<file path="src/rtl/secuenciador_etapas_pkg.sv">
// Shared definitions for the stage sequencer: FSM encoding and stage limits.
package secuenciador_etapas_pkg;

  typedef enum logic [1:0] {
    IDLE  = 2'd0,
    RUN   = 2'd1,
    PAUSE = 2'd2,
    DONE  = 2'd3
  } fsm_estado_e;

  localparam int         NUM_ETAPAS   = 6;
  localparam logic [2:0] ULTIMA_ETAPA = 3'(NUM_ETAPAS - 1);

endpackage

</file>
<file path="src/rtl/secuenciador_etapas_detector_flanco.sv">
// Registered rising-edge detector: one pulse per low-to-high transition.
module detector_flanco (
  input  logic clk,
  input  logic rst,
  input  logic senal_i,
  output logic flanco_o
);

  logic previo_q;
  logic flanco_q;

  always_ff @(posedge clk) begin
    if (rst) begin
      previo_q <= 1'b0;
      flanco_q <= 1'b0;
    end else begin
      previo_q <= senal_i;
      flanco_q <= senal_i & ~previo_q;
    end
  end

  assign flanco_o = flanco_q;

endmodule

</file>
<file path="src/rtl/secuenciador_etapas.sv">
// Credit-gated sequencer stepping estado through stages 0..5 for ControlEstado,
// with coin counting, pause and cancel.
module secuenciador_etapas #(
  parameter int PRECIO   = 2,
  parameter int CRED_W   = 4,
  parameter int CRED_MAX = 15,
  parameter int DUR_W    = 8,
  parameter int DUR      = 100
) (
  input  logic              clk,
  input  logic              rst,
  input  logic              moneda,
  input  logic              inicio,
  input  logic              pausa,
  input  logic              cancelar,
  output logic [2:0]        estado,
  output logic              avance,
  output logic              credito,
  output logic [CRED_W-1:0] creditos,
  output logic              ocupado,
  output logic              fin
);

  import secuenciador_etapas_pkg::*;

  localparam logic [DUR_W-1:0] TIMER_FIN  = DUR_W'(DUR - 1);
  localparam logic [CRED_W:0]  PRECIO_EXT = (CRED_W + 1)'(PRECIO);
  localparam logic [CRED_W:0]  MAX_EXT    = (CRED_W + 1)'(CRED_MAX);

  logic moneda_ev;
  logic inicio_ev;

  detector_flanco u_flanco_moneda (
    .clk      (clk),
    .rst      (rst),
    .senal_i  (moneda),
    .flanco_o (moneda_ev)
  );

  detector_flanco u_flanco_inicio (
    .clk      (clk),
    .rst      (rst),
    .senal_i  (inicio),
    .flanco_o (inicio_ev)
  );

  fsm_estado_e       fsm_q, fsm_d;
  logic [2:0]        etapa_q, etapa_d;
  logic [DUR_W-1:0]  timer_q, timer_d;
  logic [CRED_W-1:0] cred_q, cred_d;
  logic              avance_q, avance_d;
  logic              credito_q, credito_d;
  logic              ocupado_q, ocupado_d;
  logic              fin_q, fin_d;

  logic [CRED_W:0]   disponible;
  logic              arranque;

  // A coin arriving in the same cycle as a start request counts toward the price.
  always_comb begin
    disponible = {1'b0, cred_q} + {{CRED_W{1'b0}}, moneda_ev};
    if (disponible > MAX_EXT) begin
      disponible = MAX_EXT;
    end
    arranque = (fsm_q == IDLE) && inicio_ev && (disponible >= PRECIO_EXT);
    if (arranque) begin
      cred_d = CRED_W'(disponible - PRECIO_EXT);
    end else begin
      cred_d = disponible[CRED_W-1:0];
    end
  end

  always_comb begin
    fsm_d   = fsm_q;
    etapa_d = etapa_q;
    timer_d = timer_q;

    unique case (fsm_q)
      IDLE: begin
        etapa_d = 3'd0;
        timer_d = '0;
        if (arranque) begin
          fsm_d = RUN;
        end
      end

      RUN: begin
        if (cancelar) begin
          fsm_d   = IDLE;
          etapa_d = 3'd0;
          timer_d = '0;
        end else if (pausa) begin
          fsm_d = PAUSE;
        end else if (timer_q == TIMER_FIN) begin
          timer_d = '0;
          if (etapa_q == ULTIMA_ETAPA) begin
            fsm_d   = DONE;
            etapa_d = 3'd0;
          end else begin
            etapa_d = etapa_q + 3'd1;
          end
        end else begin
          timer_d = timer_q + DUR_W'(1);
        end
      end

      PAUSE: begin
        if (cancelar) begin
          fsm_d   = IDLE;
          etapa_d = 3'd0;
          timer_d = '0;
        end else if (!pausa) begin
          fsm_d = RUN;
        end
      end

      DONE: begin
        fsm_d   = IDLE;
        etapa_d = 3'd0;
        timer_d = '0;
      end

      default: begin
        fsm_d   = IDLE;
        etapa_d = 3'd0;
        timer_d = '0;
      end
    endcase

    avance_d  = (fsm_d == RUN);
    credito_d = (fsm_d == RUN) || (fsm_d == PAUSE);
    ocupado_d = (fsm_d == RUN) || (fsm_d == PAUSE);
    fin_d     = (fsm_d == DONE);
  end

  // Outputs are decoded from the next state so they line up with the state register.
  always_ff @(posedge clk) begin
    if (rst) begin
      fsm_q     <= IDLE;
      etapa_q   <= 3'd0;
      timer_q   <= '0;
      cred_q    <= '0;
      avance_q  <= 1'b0;
      credito_q <= 1'b0;
      ocupado_q <= 1'b0;
      fin_q     <= 1'b0;
    end else begin
      fsm_q     <= fsm_d;
      etapa_q   <= etapa_d;
      timer_q   <= timer_d;
      cred_q    <= cred_d;
      avance_q  <= avance_d;
      credito_q <= credito_d;
      ocupado_q <= ocupado_d;
      fin_q     <= fin_d;
    end
  end

  assign estado   = etapa_q;
  assign avance   = avance_q;
  assign credito  = credito_q;
  assign creditos = cred_q;
  assign ocupado  = ocupado_q;
  assign fin      = fin_q;

endmodule

</file>
<file path="config.mk">
export PLATFORM = asap7
export DESIGN_NAME = secuenciador_etapas
export DESIGN_NICKNAME = d
export VERILOG_FILES = /design/src/rtl/secuenciador_etapas_pkg.sv /design/src/rtl/secuenciador_etapas_detector_flanco.sv /design/src/rtl/secuenciador_etapas.sv
export SDC_FILE = /design/constraint.sdc
export NUM_CORES = 1
export LEC_CHECK = 0
export ABC_AREA = 0
export BUFFER_PORTS_ARGS = -buffer_cell BUFx4_ASAP7_75t_R
export CAP_MARGIN = 30
export CORE_MARGIN = 1
export CORE_UTILIZATION = 40
export CORNER = BC
export DETAILED_ROUTE_END_ITERATION = 8
export SKIP_LAST_GASP = 1
export SLEW_MARGIN = 20
export SYNTH_ARGS = -nofsm -noshare
export SYNTH_HDL_FRONTEND = slang
export SYNTH_HIERARCHICAL = 1
export SYNTH_MINIMUM_KEEP_SIZE = 0
export SYNTH_SLANG_ARGS = --single-unit
</file>
<file path="constraint.sdc">
# times in ps, capacitances in fF
create_clock -name clk -period 190 [get_ports clk]
set_input_delay 19 -clock clk [delete_from_list [all_inputs] [get_ports clk]]
set_output_delay 19 -clock clk [all_outputs]
set_load 2 [all_outputs]
</file>
### Word level (Yosys, flattened, before mapping)

Index checks and enable logic that the tools add are counted.

* bits in registers: 24
* bits of input ports: 6
* output and inout bits: 11

* add/sub/neg operators: 4
* order comparisons: 2
* eq/ne operators: 11
* mux-type cells: 21
* bitwise gates (word level): 4
* reductions and logical operators: 7

Operators with widths (count)
* $mux W8: 4
* $pmux W8 S3: 1
* $mux W3: 5
* $mux W2: 7
* $pmux W3 S3: 1
* $add A8 B1 Y8 const B: 1
* $eq A2 B2 Y1 const B: 4
* $eq A8 B7 Y1 const B: 1
* $pmux W2 S4: 1
* $ne A3 B3 Y1 const B: 2
* $add A4 B1 Y5: 1
* $ge A5 B2 Y1 const B: 1
* $gt A5 B4 Y1 const B: 1
* $mux W5: 1
* $eq A2 B1 Y1 const B: 2
* $mux W4: 1
* $sub A4 B2 Y4 const B: 1
* $add A3 B1 Y3 const B: 1
* $eq A3 B3 Y1 const B: 1
* $reduce_and A3 Y1: 1
* $and A1 B1 Y1: 2
* $logic_and A1 B1 Y1: 2
* $logic_not A2 Y1: 1
* $ne A2 B2 Y1 const B: 1
* other kinds (4): 5

### Depth between registers and ports, before layout

Gate-level depths: netlist of run 1.

* depth after elaboration: 9
* mapped depth: 6
* gate-level depth less buffers: 6

### Hierarchy

The synthesis of run 1 kept the hierarchy.

Modules (own cells, without submodules)
* secuenciador_etapas: instances 1, cells an instance 136, area each 16.782 µm², seq. area each 5.832 µm²
* detector_flanco: instances 2, cells an instance 6, area each 0.875 µm², seq. area each 0.583 µm²

### Worst setup path before layout of run 1

No wires, ideal clock.

* kind: register to register
* start point: register fsm_q[1]
* end point: register timer_q[7]
* arrival time: 162.7 ps
* data required time: 174.8 ps
* path slack: 12.1 ps
* cell stages (with the launch flop): 6
* clock period less this slack: 177.9 ps
* cells stage by stage: DFFHQNx1 INVx3 OR4x2 OA211x2 NOR2x2 AND3x2

* longest elaborated chain between the ends: 3
* elaborated cells on any way between the ends: 9
* classes of those cells: eq/ne (5); mux (1); reduce/logical (3)

Ends and longest elaborated chain
* start, declared: line secuenciador_etapas.sv:47 `fsm_estado_e fsm_q, fsm_d;`
* start signal, assigned: line secuenciador_etapas.sv:148 `fsm_q <= fsm_d;`
* $eq A2 B2 Y1 (tied with other cells): line secuenciador_etapas.sv:78 `unique case (fsm_q)`
* $reduce_or A2 Y1 (no source line) (tied with other cells)
* $pmux W8 S3 / $reduce_and A2 Y1 (equally long branches)
* end signal, assigned: line secuenciador_etapas.sv:150 `timer_q <= timer_d;`
* end, declared: line secuenciador_etapas.sv:49 `logic [DUR_W-1:0] timer_q, timer_d;`

Parallel ways exist; a longest one is shown, timed or not.
A chain may end at the register's enable or synchronous reset.

### Worst setup path in the final report of run 1

* start point: register fsm_q[1]
* end point: register timer_q[6]

Same word-level chain as after synthesis.

==> impl_metrics.toml, run 1 <==
[timing]
setup_viol = 0
finalWorstSetupSlack_ps = 10.2
fin_crit_ps = 180
worst_pin_slew_ps = 46.6
drv_slew = 0
finClkSkew_ps = 2.50
setup-tns-final_ps = 0
timing.final.crit_share = 0.947
whs_ps = 3.40
hold_viol_final = 0
maxSlewHeadroom = 0.855
rsz0062_at_grt = "no"
fmax_mhz = 5560

[synthesis]
synthTopCellsByCount = "DFFHQNx1 (24), INVx1 (23), AND2x2 (12)"
synth-seq-area-share = 0.378
ys_ff_latch = 24
synthAdderAreaFrac = 0
synthDistinctLibCells = 29
synth-compound-area-share = 0.179
ys.flop_type = "DFFHQNx1"
yosys.area_share.simple = 0.319
synth_top_area_share = 0.378
synthXorXnorAreaFrac = 0.0433
synth_area_um2 = 18.5
synth_most_common_cell = "DFFHQNx1"
synthCells = 148
yosys.area.top_type = "DFFHQNx1"
synth_comb_area_leader = "simple AND/OR/NAND/NOR gates"
netlist_top_cells_area = "DFFHQNx1 (38%), AND2x2 (5.7%), INVx1 (5.4%)"
yosysWarnings = 34
synth_area_per_cell_um2 = 0.125
synth_nets = 154
async_reset_ff_frac = 0

[detailed_routing]
wl_m2_um = 137
wl_m4_um = 22
vias_per_cell = 5.94
top_layer = "M5"
drt_iter0_drc = 36
m3_wirelength_um = 127
num_vias = 1295
ant_nets = 0
routedWlPerCell_um = 1.35
totalWireLength_um = 294
firstDrtPassIters = 2
drc = 0

[pwr]
power_density_mw_per_mm2 = 13500
p_sw_frac = 0.239
combPwrFrac = 0.089
internal-power_uw = 226
max-vdd-ir-drop_v = 0.00327
seq_power_share = 0.653
switchingPower_uw = 70.8
p_clk_frac = 0.258
total_power_uw = 297
p_leak_uw = 0.0139

[finish]
layout.nets = 178
n_antenna_cell = 0
drive_above_1_share = 0.406
area_growth_pct = 19.0
finalNonFillerCells = 218
num-fill-cells = 222

[grt]
track_usage = 0.0505
grt_pass1_wl_um = 506
grt_pass1_vias = 1180
overflow = 0
grt_start_max_net_pins = 15

[die]
start_util = 0.424
die_y_um = 8.81
core_um2 = 43.7
rows = 24
dieArea_um2 = 77.5
ios = 17
fp.dieW_um = 8.81

[clock_tree]
cts_resized = 0
h-tree-depth = 1
cts_root_buf = "BUFx2"
postCtsSetupRepairBufs = 0
cts_tree = "done"
cts_buffers = 3
insertion_delay_ps = 35
cts_max_path_buffers = 2
cts.clk_slew.worst_paths_ps = 28
cts.sinks = 24

[placement]
place_ws_ps = 13.8
portBuffers = 16
gp_congestion = 0.488
numPlacedInstances = 213
dp_hpwl_um = 233

[setup_path]
end_kind = "flop"
cp_max_fo = 6
crit_required_ps = 214
critPathArrivalTime_ps = 203
startpoint_type = "flop"
path_class = "flop to flop"

[run]
drv_cap = 0

[status]
status = "complete, no violations"

[hold_path]
hold_class = "input pin to flop"
[metrics by stage]
stage	area, µm²	util
6_report	22.0	0.504
5_1_grt	22.0	0.504
4_1_cts	22.0	0.504
3_5_place_dp	21.7	0.496
3_3_place_gp	21.7	0.496
2_1_floorplan	18.5	-
[state kept, by name, indices dropped and copies added (netlist names)]
signal / flops
creditos: 4
fsm_q: 2
ocupado: 1
fin: 1
avance: 1
estado: 3
timer_q: 8
u_flanco_inicio/flanco_o: 1
u_flanco_moneda/flanco_o: 1
u_flanco_inicio/previo_q: 1
u_flanco_moneda/previo_q: 1
[layout by cell type (no fill, tap or decap)]
master	n
NOR2x1	8
OR5x1	2
OR3x1	10
XNOR2x2	5
BUFx3	4
AO21x1	6
AND3x2	3
AOI21x1	4
INVx2	2
AND2x2	12
OAI21x1	1
BUFx4	16
OAI22x1	1
OR3x2	1
OR4x1	2
OR4x2	1
AND5x1	3
INVx1	23
OA211x2	5
NAND2x1	4
NOR2x2	1
OR2x2	5
DFFHQNx1	24
NOR3x1	3
INVx3	2
AOI211x1	5
OA21x2	6
BUFx2	5
AND4x2	1
AND3x1	5
[power by group through the flow]
stage | registers [µW] | logic [µW] | clock network, µW
floorplan | 200 | 17.9 | 0
global placement | 201 | 25.5 | 0
detailed placement | 201 | 25.5 | 0
CTS | 194 | 26.5 | 79.4
global route | 194 | 27.8 | 83.5
finish | 194 | 26.3 | 76.6
[worst paths after layout]
path | start | end | slack [ps] | cells past startpoint
worst min register to register | u_flanco_moneda/previo_q | u_flanco_moneda/flanco_o | 34 | 1
worst max register to register | fsm_q[1] | timer_q[6] | 10 | 6
worst max-delay path | fsm_q[1] | timer_q[6] | 10 | 6
worst min-delay path | rst | creditos[2] | 3 | 2
[logic make-up after synthesis]
group,count (synthesis)
AND/OR/NAND/NOR,61
buffers and inverters,30
XOR/XNOR,5
AO/OA/AOI/OAI,28
flip-flops,24
[cell type report]
cell class / count / area (µm²) / area share
clock buffer: 3 / 0.219 / 0.00992
timing repair buffer: 22 / 2.13 / 0.0966
multi-input combinational: 94 / 10.0 / 0.455
inverter: 27 / 1.27 / 0.0575
tap: 48 / 1.40 / 0.0635
sequential: 24 / 7.00 / 0.317
[layer usage]
metal,vias up,GRT usage
M1,542,-
M2,692,0.130
M3,52,0.0861
M4,9,0.0150
M5,0,0.0157
M6,0,0
M7,-,0
[timing repair]
item	in CTS	in global routing
hold endpoints to repair	4	0
hold buffers	2	0
endpoints found under the setup margin	0	0
[critical path, cell delays in order, from the launching register on]
cell and delay [ps]:
DFFHQNx1 55, INVx3 9, OR4x2 34, BUFx3 18, AND2x2 15, OA211x2 27, AOI211x1 10
Note: power is estimated with default switching activity, not from simulation.
==> run 2, diff against run 1 <==
Settings changed: SETUP_SLACK_MARGIN from default to 40.0.
==> impl_metrics.toml, run 2 (same netlist as run 1, synthesis figures left out) <==
[status]
status = "complete, no violations"

[pwr]
seq_power_share = 0.630
p_sw_frac = 0.253
max-vdd-ir-drop_v = 0.00284
switchingPower_uw = 78.0
p_clk_frac = 0.280
p_leak_uw = 0.0157
total_power_uw = 308
combPwrFrac = 0.090
internal-power_uw = 230
power_density_mw_per_mm2 = 13200

[grt]
track_usage = 0.0536
overflow = 0
grt_start_max_net_pins = 15
grt_pass1_wl_um = 534
grt_pass1_vias = 1236

[clock_tree]
cts_max_path_buffers = 2
insertion_delay_ps = 37
cts_root_buf = "BUFx2"
cts.clk_slew.worst_paths_ps = 32
cts_tree = "done"
h-tree-depth = 1
cts_buffers = 3
cts.sinks = 24

[hold_path]
hold_class = "input pin to flop"
min_from = "rst"

[finish]
multi_input_area_um2 = 10.2
final_cell_area_um2 = 23.3
n_antenna_cell = 0
largest_register_ffs = 8
regArea_um2 = 7.01
layout.nets = 188
layout_common_cells = "DFFHQNx1 (23), INVx1 (20), BUFx4 (16)"
drive_above_1_share = 0.486
num-fill-cells = 243
layout_commonest_cell = "DFFHQNx1"
final_core_util = 0.532
top_register = "timer_q"
area_growth_pct = 25.6

[die]
start_util = 0.424
rows = 24
fp.dieW_um = 8.81
ios = 17
dieArea_um2 = 77.5
core_um2 = 43.7
die_y_um = 8.81

[detailed_routing]
drt_iter0_drc = 20
totalWireLength_um = 317
firstDrtPassIters = 3
vias_per_cell = 5.88
ant_nets = 0
routedWlPerCell_um = 1.38
num_vias = 1347
drc = 0

[timing]
setup_viol = 0
fin_crit_ps = 173
setup-tns-final_ps = 0
worst_pin_slew_ps = 46.9
finClkSkew_ps = 3.11
whs_ps = 3.95
drv_slew = 0
hold_viol_final = 0
fmax_mhz = 5770
timing.final.crit_share = 0.912
rsz0062_at_grt = "yes"
maxSlewHeadroom = 0.854

[placement]
placed_area_um2 = 22.1
portBuffers = 16
dp_hpwl_um = 238
gp_congestion = 0.501

[setup_path]
cp-startpoint = "fsm_q[1]"
crit_path_top_delay_cell = "DFFHQNx2"
cp_cell_sequence = "INVx3 > OR4x2 > BUFx3 > AND2x2 > OA211x2 > AOI211x1"
max_stage_delay_ps = 54
critPathArrivalTime_ps = 201
cp_max_fo = 6
startpoint_type = "flop"
cp.buffers_inverters = 2
path_class = "flop to flop"
end_kind = "flop"
crit_required_ps = 218
worstReg2RegStart = "fsm_q[1]"
critPathTopFamily = "flip-flops"

[run]
drv_cap = 0
==> run 2: cell types whose count changed in the layout (fill, tap and decap cells not counted) <==
cell and delta:
DFFHQNx1 -1, AND5x2 +1, OR3x1 -2, OR3x2 +2, INVx2 +3, AO21x1 -1
AND5x1 -1, INVx3 +1, BUFx3 +10, DFFHQNx2 +1, AO21x2 +1, INVx1 -3
==> run 2: path summary, 6_finish.rpt <==
path / slack (ps) / depth (start not counted) / to
setup / recovery: 17 / 6 / timer_q[6]
hold / removal: 4 / 2 / creditos[2]
setup reg to reg: 17 / 6 / timer_q[6]
hold reg to reg: 35 / 1 / u_flanco_moneda/flanco_o
==> run 2: metal layers <==
layer | up-vias | routed length, µm | track usage
M4 | 11 | 25 | 0.0172
M3 | 65 | 146 | 0.0975
M7 | - | 0 | 0
M6 | 0 | 0 | 0
M2 | 708 | 137 | 0.129
M1 | 563 | - | -
M5 | 0 | 7 | 0.0174
==> run 2: power groups by stage <==
| stage | clock, µW | sequential (µW) | combinational, µW |
|---|---|---|---|
| after global routing | 92.8 | 194 | 29.0 |
| after global placement | 0 | 201 | 25.4 |
| after CTS | 89.5 | 194 | 27.4 |
| after detailed placement | 0 | 202 | 25.6 |
| after floorplan | 0 | 200 | 17.8 |
| final | 86.3 | 194 | 27.7 |
==> run 2: timing repair <==
action                                 4_1_cts  5_1_grt
endpoints found under the hold margin        4        0
setup buffers                                6        2
gates resized for setup                      2        2
setup endpoints to repair                   19       22
hold buffers                                 2        0
pin swaps                                   11        5
==> run 2: metrics by stage <==
step	setup slack [ps]	cells
after floorplan	16.3	148
after global placement	20.4	215
after detailed placement	17.2	215
after CTS	16.5	227
after global routing	13.6	229
final	16.7	229
==> run 2: layout make-up <==
class / instances / area share
clock buffer: 3 / 0.00940
clock inverter: 1 / 0.00313
inverter: 27 / 0.0564
multi-input combinational: 94 / 0.440
sequential: 24 / 0.301
tap: 48 / 0.0602
timing repair buffer: 32 / 0.129
==> run 3, diff against run 2 <==
--- a/constraint.sdc
+++ b/constraint.sdc
@@ -4,2 +4,2 @@
 set_output_delay 19 -clock clk [all_outputs]
-set_load 2 [all_outputs]
+set_load 10 [all_outputs]
==> impl_metrics.toml, run 3 (same netlist as run 1, synthesis figures left out) <==
[pwr]
seq_power_share = 0.605
p_clk_frac = 0.289
max-vdd-ir-drop_v = 0.00366
switchingPower_uw = 79.1
combPwrFrac = 0.105
internal-power_uw = 242
p_sw_frac = 0.246
power_density_mw_per_mm2 = 13300
p_leak_uw = 0.0173
total_power_uw = 321

[die]
dieArea_um2 = 77.5
ios = 17
rows = 24
core_um2 = 43.7
die_y_um = 8.81
start_util = 0.424
fp.dieW_um = 8.81

[detailed_routing]
wl_m4_um = 19
ant_nets = 0
num_vias = 1372
wl_m2_um = 151
routedWlPerCell_um = 1.42
drc = 0
vias_per_cell = 5.81
drt_iter0_drc = 25
m3_wirelength_um = 158
totalWireLength_um = 335
firstDrtPassIters = 2

[timing]
fmax_mhz = 5860
drv_slew = 0
setup_viol = 0
rsz0062_at_grt = "yes"
finClkSkew_ps = 3.45
setup-tns-final_ps = 0
worst_pin_slew_ps = 43.0
hold_viol_final = 0
fin_crit_ps = 171
maxSlewHeadroom = 0.866
timing.final.crit_share = 0.898

[finish]
drive_above_1_share = 0.537
layout_commonest_cell = "DFFHQNx1"
num-fill-cells = 222
top_register = "timer_q"
n_antenna_cell = 0
layout.nets = 195
final_core_util = 0.554
largest_register_ffs = 8
layout_common_cells = "DFFHQNx1 (21), BUFx3 (19), INVx1 (17)"
final_cell_area_um2 = 24.2
area_growth_pct = 30.7

[setup_path]
startpoint_type = "flop"
path_class = "flop to flop"
crit_required_ps = 215
critPathArrivalTime_ps = 196
reg2reg_slack_ps = 19
critPathCapture = "timer_q[6]"
cp-startpoint = "fsm_q[1]"
end_kind = "flop"
reg2reg_depth = 6
r2r-end = "timer_q[6]"
cp_max_fo = 6
worstReg2RegStart = "fsm_q[1]"

[placement]
placed_area_um2 = 22.1
gp_congestion = 0.521
dp_hpwl_um = 244
portBuffers = 16

[status]
status = "complete, no violations"

[grt]
grt_pass1_vias = 1253
track_usage = 0.0541
grt_start_max_net_pins = 15
grt_pass1_wl_um = 546
overflow = 0

[clock_tree]
cts.clk_slew.worst_paths_ps = 30
insertion_delay_ps = 36
cts_root_buf = "BUFx2"
cts_tree = "done"
cts_buffers = 3
cts_max_path_buffers = 2
h-tree-depth = 1
cts.sinks = 24

[hold_path]
hold_class = "input pin to flop"

[run]
drv_cap = 0
-- run 3: cell types whose count changed in the layout (fill, tap and decap cells not counted) --
cell      change
DFFHQNx1      -2
DFFHQNx2      +2
OR3x2         +1
BUFx4f        +4
BUFx4         -4
BUFx6f        +3
INVx2         +3
OR3x1         -1
INVx1         -3
BUFx3         +5
INVx3         -1
-- run 3: worst min path at each step --
| stage | from | endpoint | slack (ps) | depth (start not counted) |
|---|---|---|---|---|
| after floorplan | rst | fsm_q[0] | 16 | 1 |
| after global placement | u_flanco_moneda/previo_q | u_flanco_moneda/flanco_o | 33 | 1 |
| after detailed placement | u_flanco_inicio/previo_q | u_flanco_inicio/flanco_o | 34 | 1 |
| after CTS | rst | estado[0] | 4 | 2 |
| after global routing | rst | creditos[2] | 4 | 2 |
| final | rst | timer_q[5] | 5 | 2 |
-- run 3: metal layers --
metal / share of wire / vias up / track usage
M3: 0.47 / 47 / 0.102
M7: 0 / - / 0
M6: 0 / 0 / 0
M4: 0.057 / 8 / 0.0177
M2: 0.45 / 740 / 0.133
M1: - / 577 / -
M5: 0.015 / 0 / 0.00898
-- run 3: timing repair --
item,4_1_cts,5_1_grt
setup buffers,9,6
hold buffers,2,0
setup endpoints to repair,21,23
endpoints found under the hold margin,4,0
pin swaps,12,5
resized for setup,8,8
-- run 3: power groups by stage --
stage	combinational, µW	clock, µW	sequential, µW
floorplan	21.0	0	201
global placement	27.9	0	202
detailed placement	28.1	0	202
CTS	31.9	95.1	194
global route	34.9	99.6	195
finish	33.8	92.9	194
-- run 3: final cells by class --
| cell class | count | area (µm²) | share of cell area |
|---|---|---|---|
| inverters | 27 | 1.36 | 0.0560 |
| flip-flops and latches | 24 | 7.04 | 0.291 |
| multi-input cells | 94 | 10.3 | 0.424 |
| repair buffers | 39 | 3.82 | 0.158 |
| well taps | 48 | 1.40 | 0.0578 |
| clock buffers | 4 | 0.335 | 0.0138 |
-- run 3: per-stage QoR --
stage	cells	setup slack (ps)	hold WS, ps
after floorplan	148	16.3	16.3
after CTS	230	19.3	3.70
after detailed placement	215	16.4	34.1
final	236	19.3	5.08
after global routing	236	14.9	3.80
after global placement	215	20.4	33.1
-- run 3: worst max-delay path: stages (launching register included) --
cell and delay [ps]:
DFFHQNx2 52, INVx3 7, OR4x2 34, BUFx6f 16
AND2x2 14, OA211x2 25, AOI211x1 10
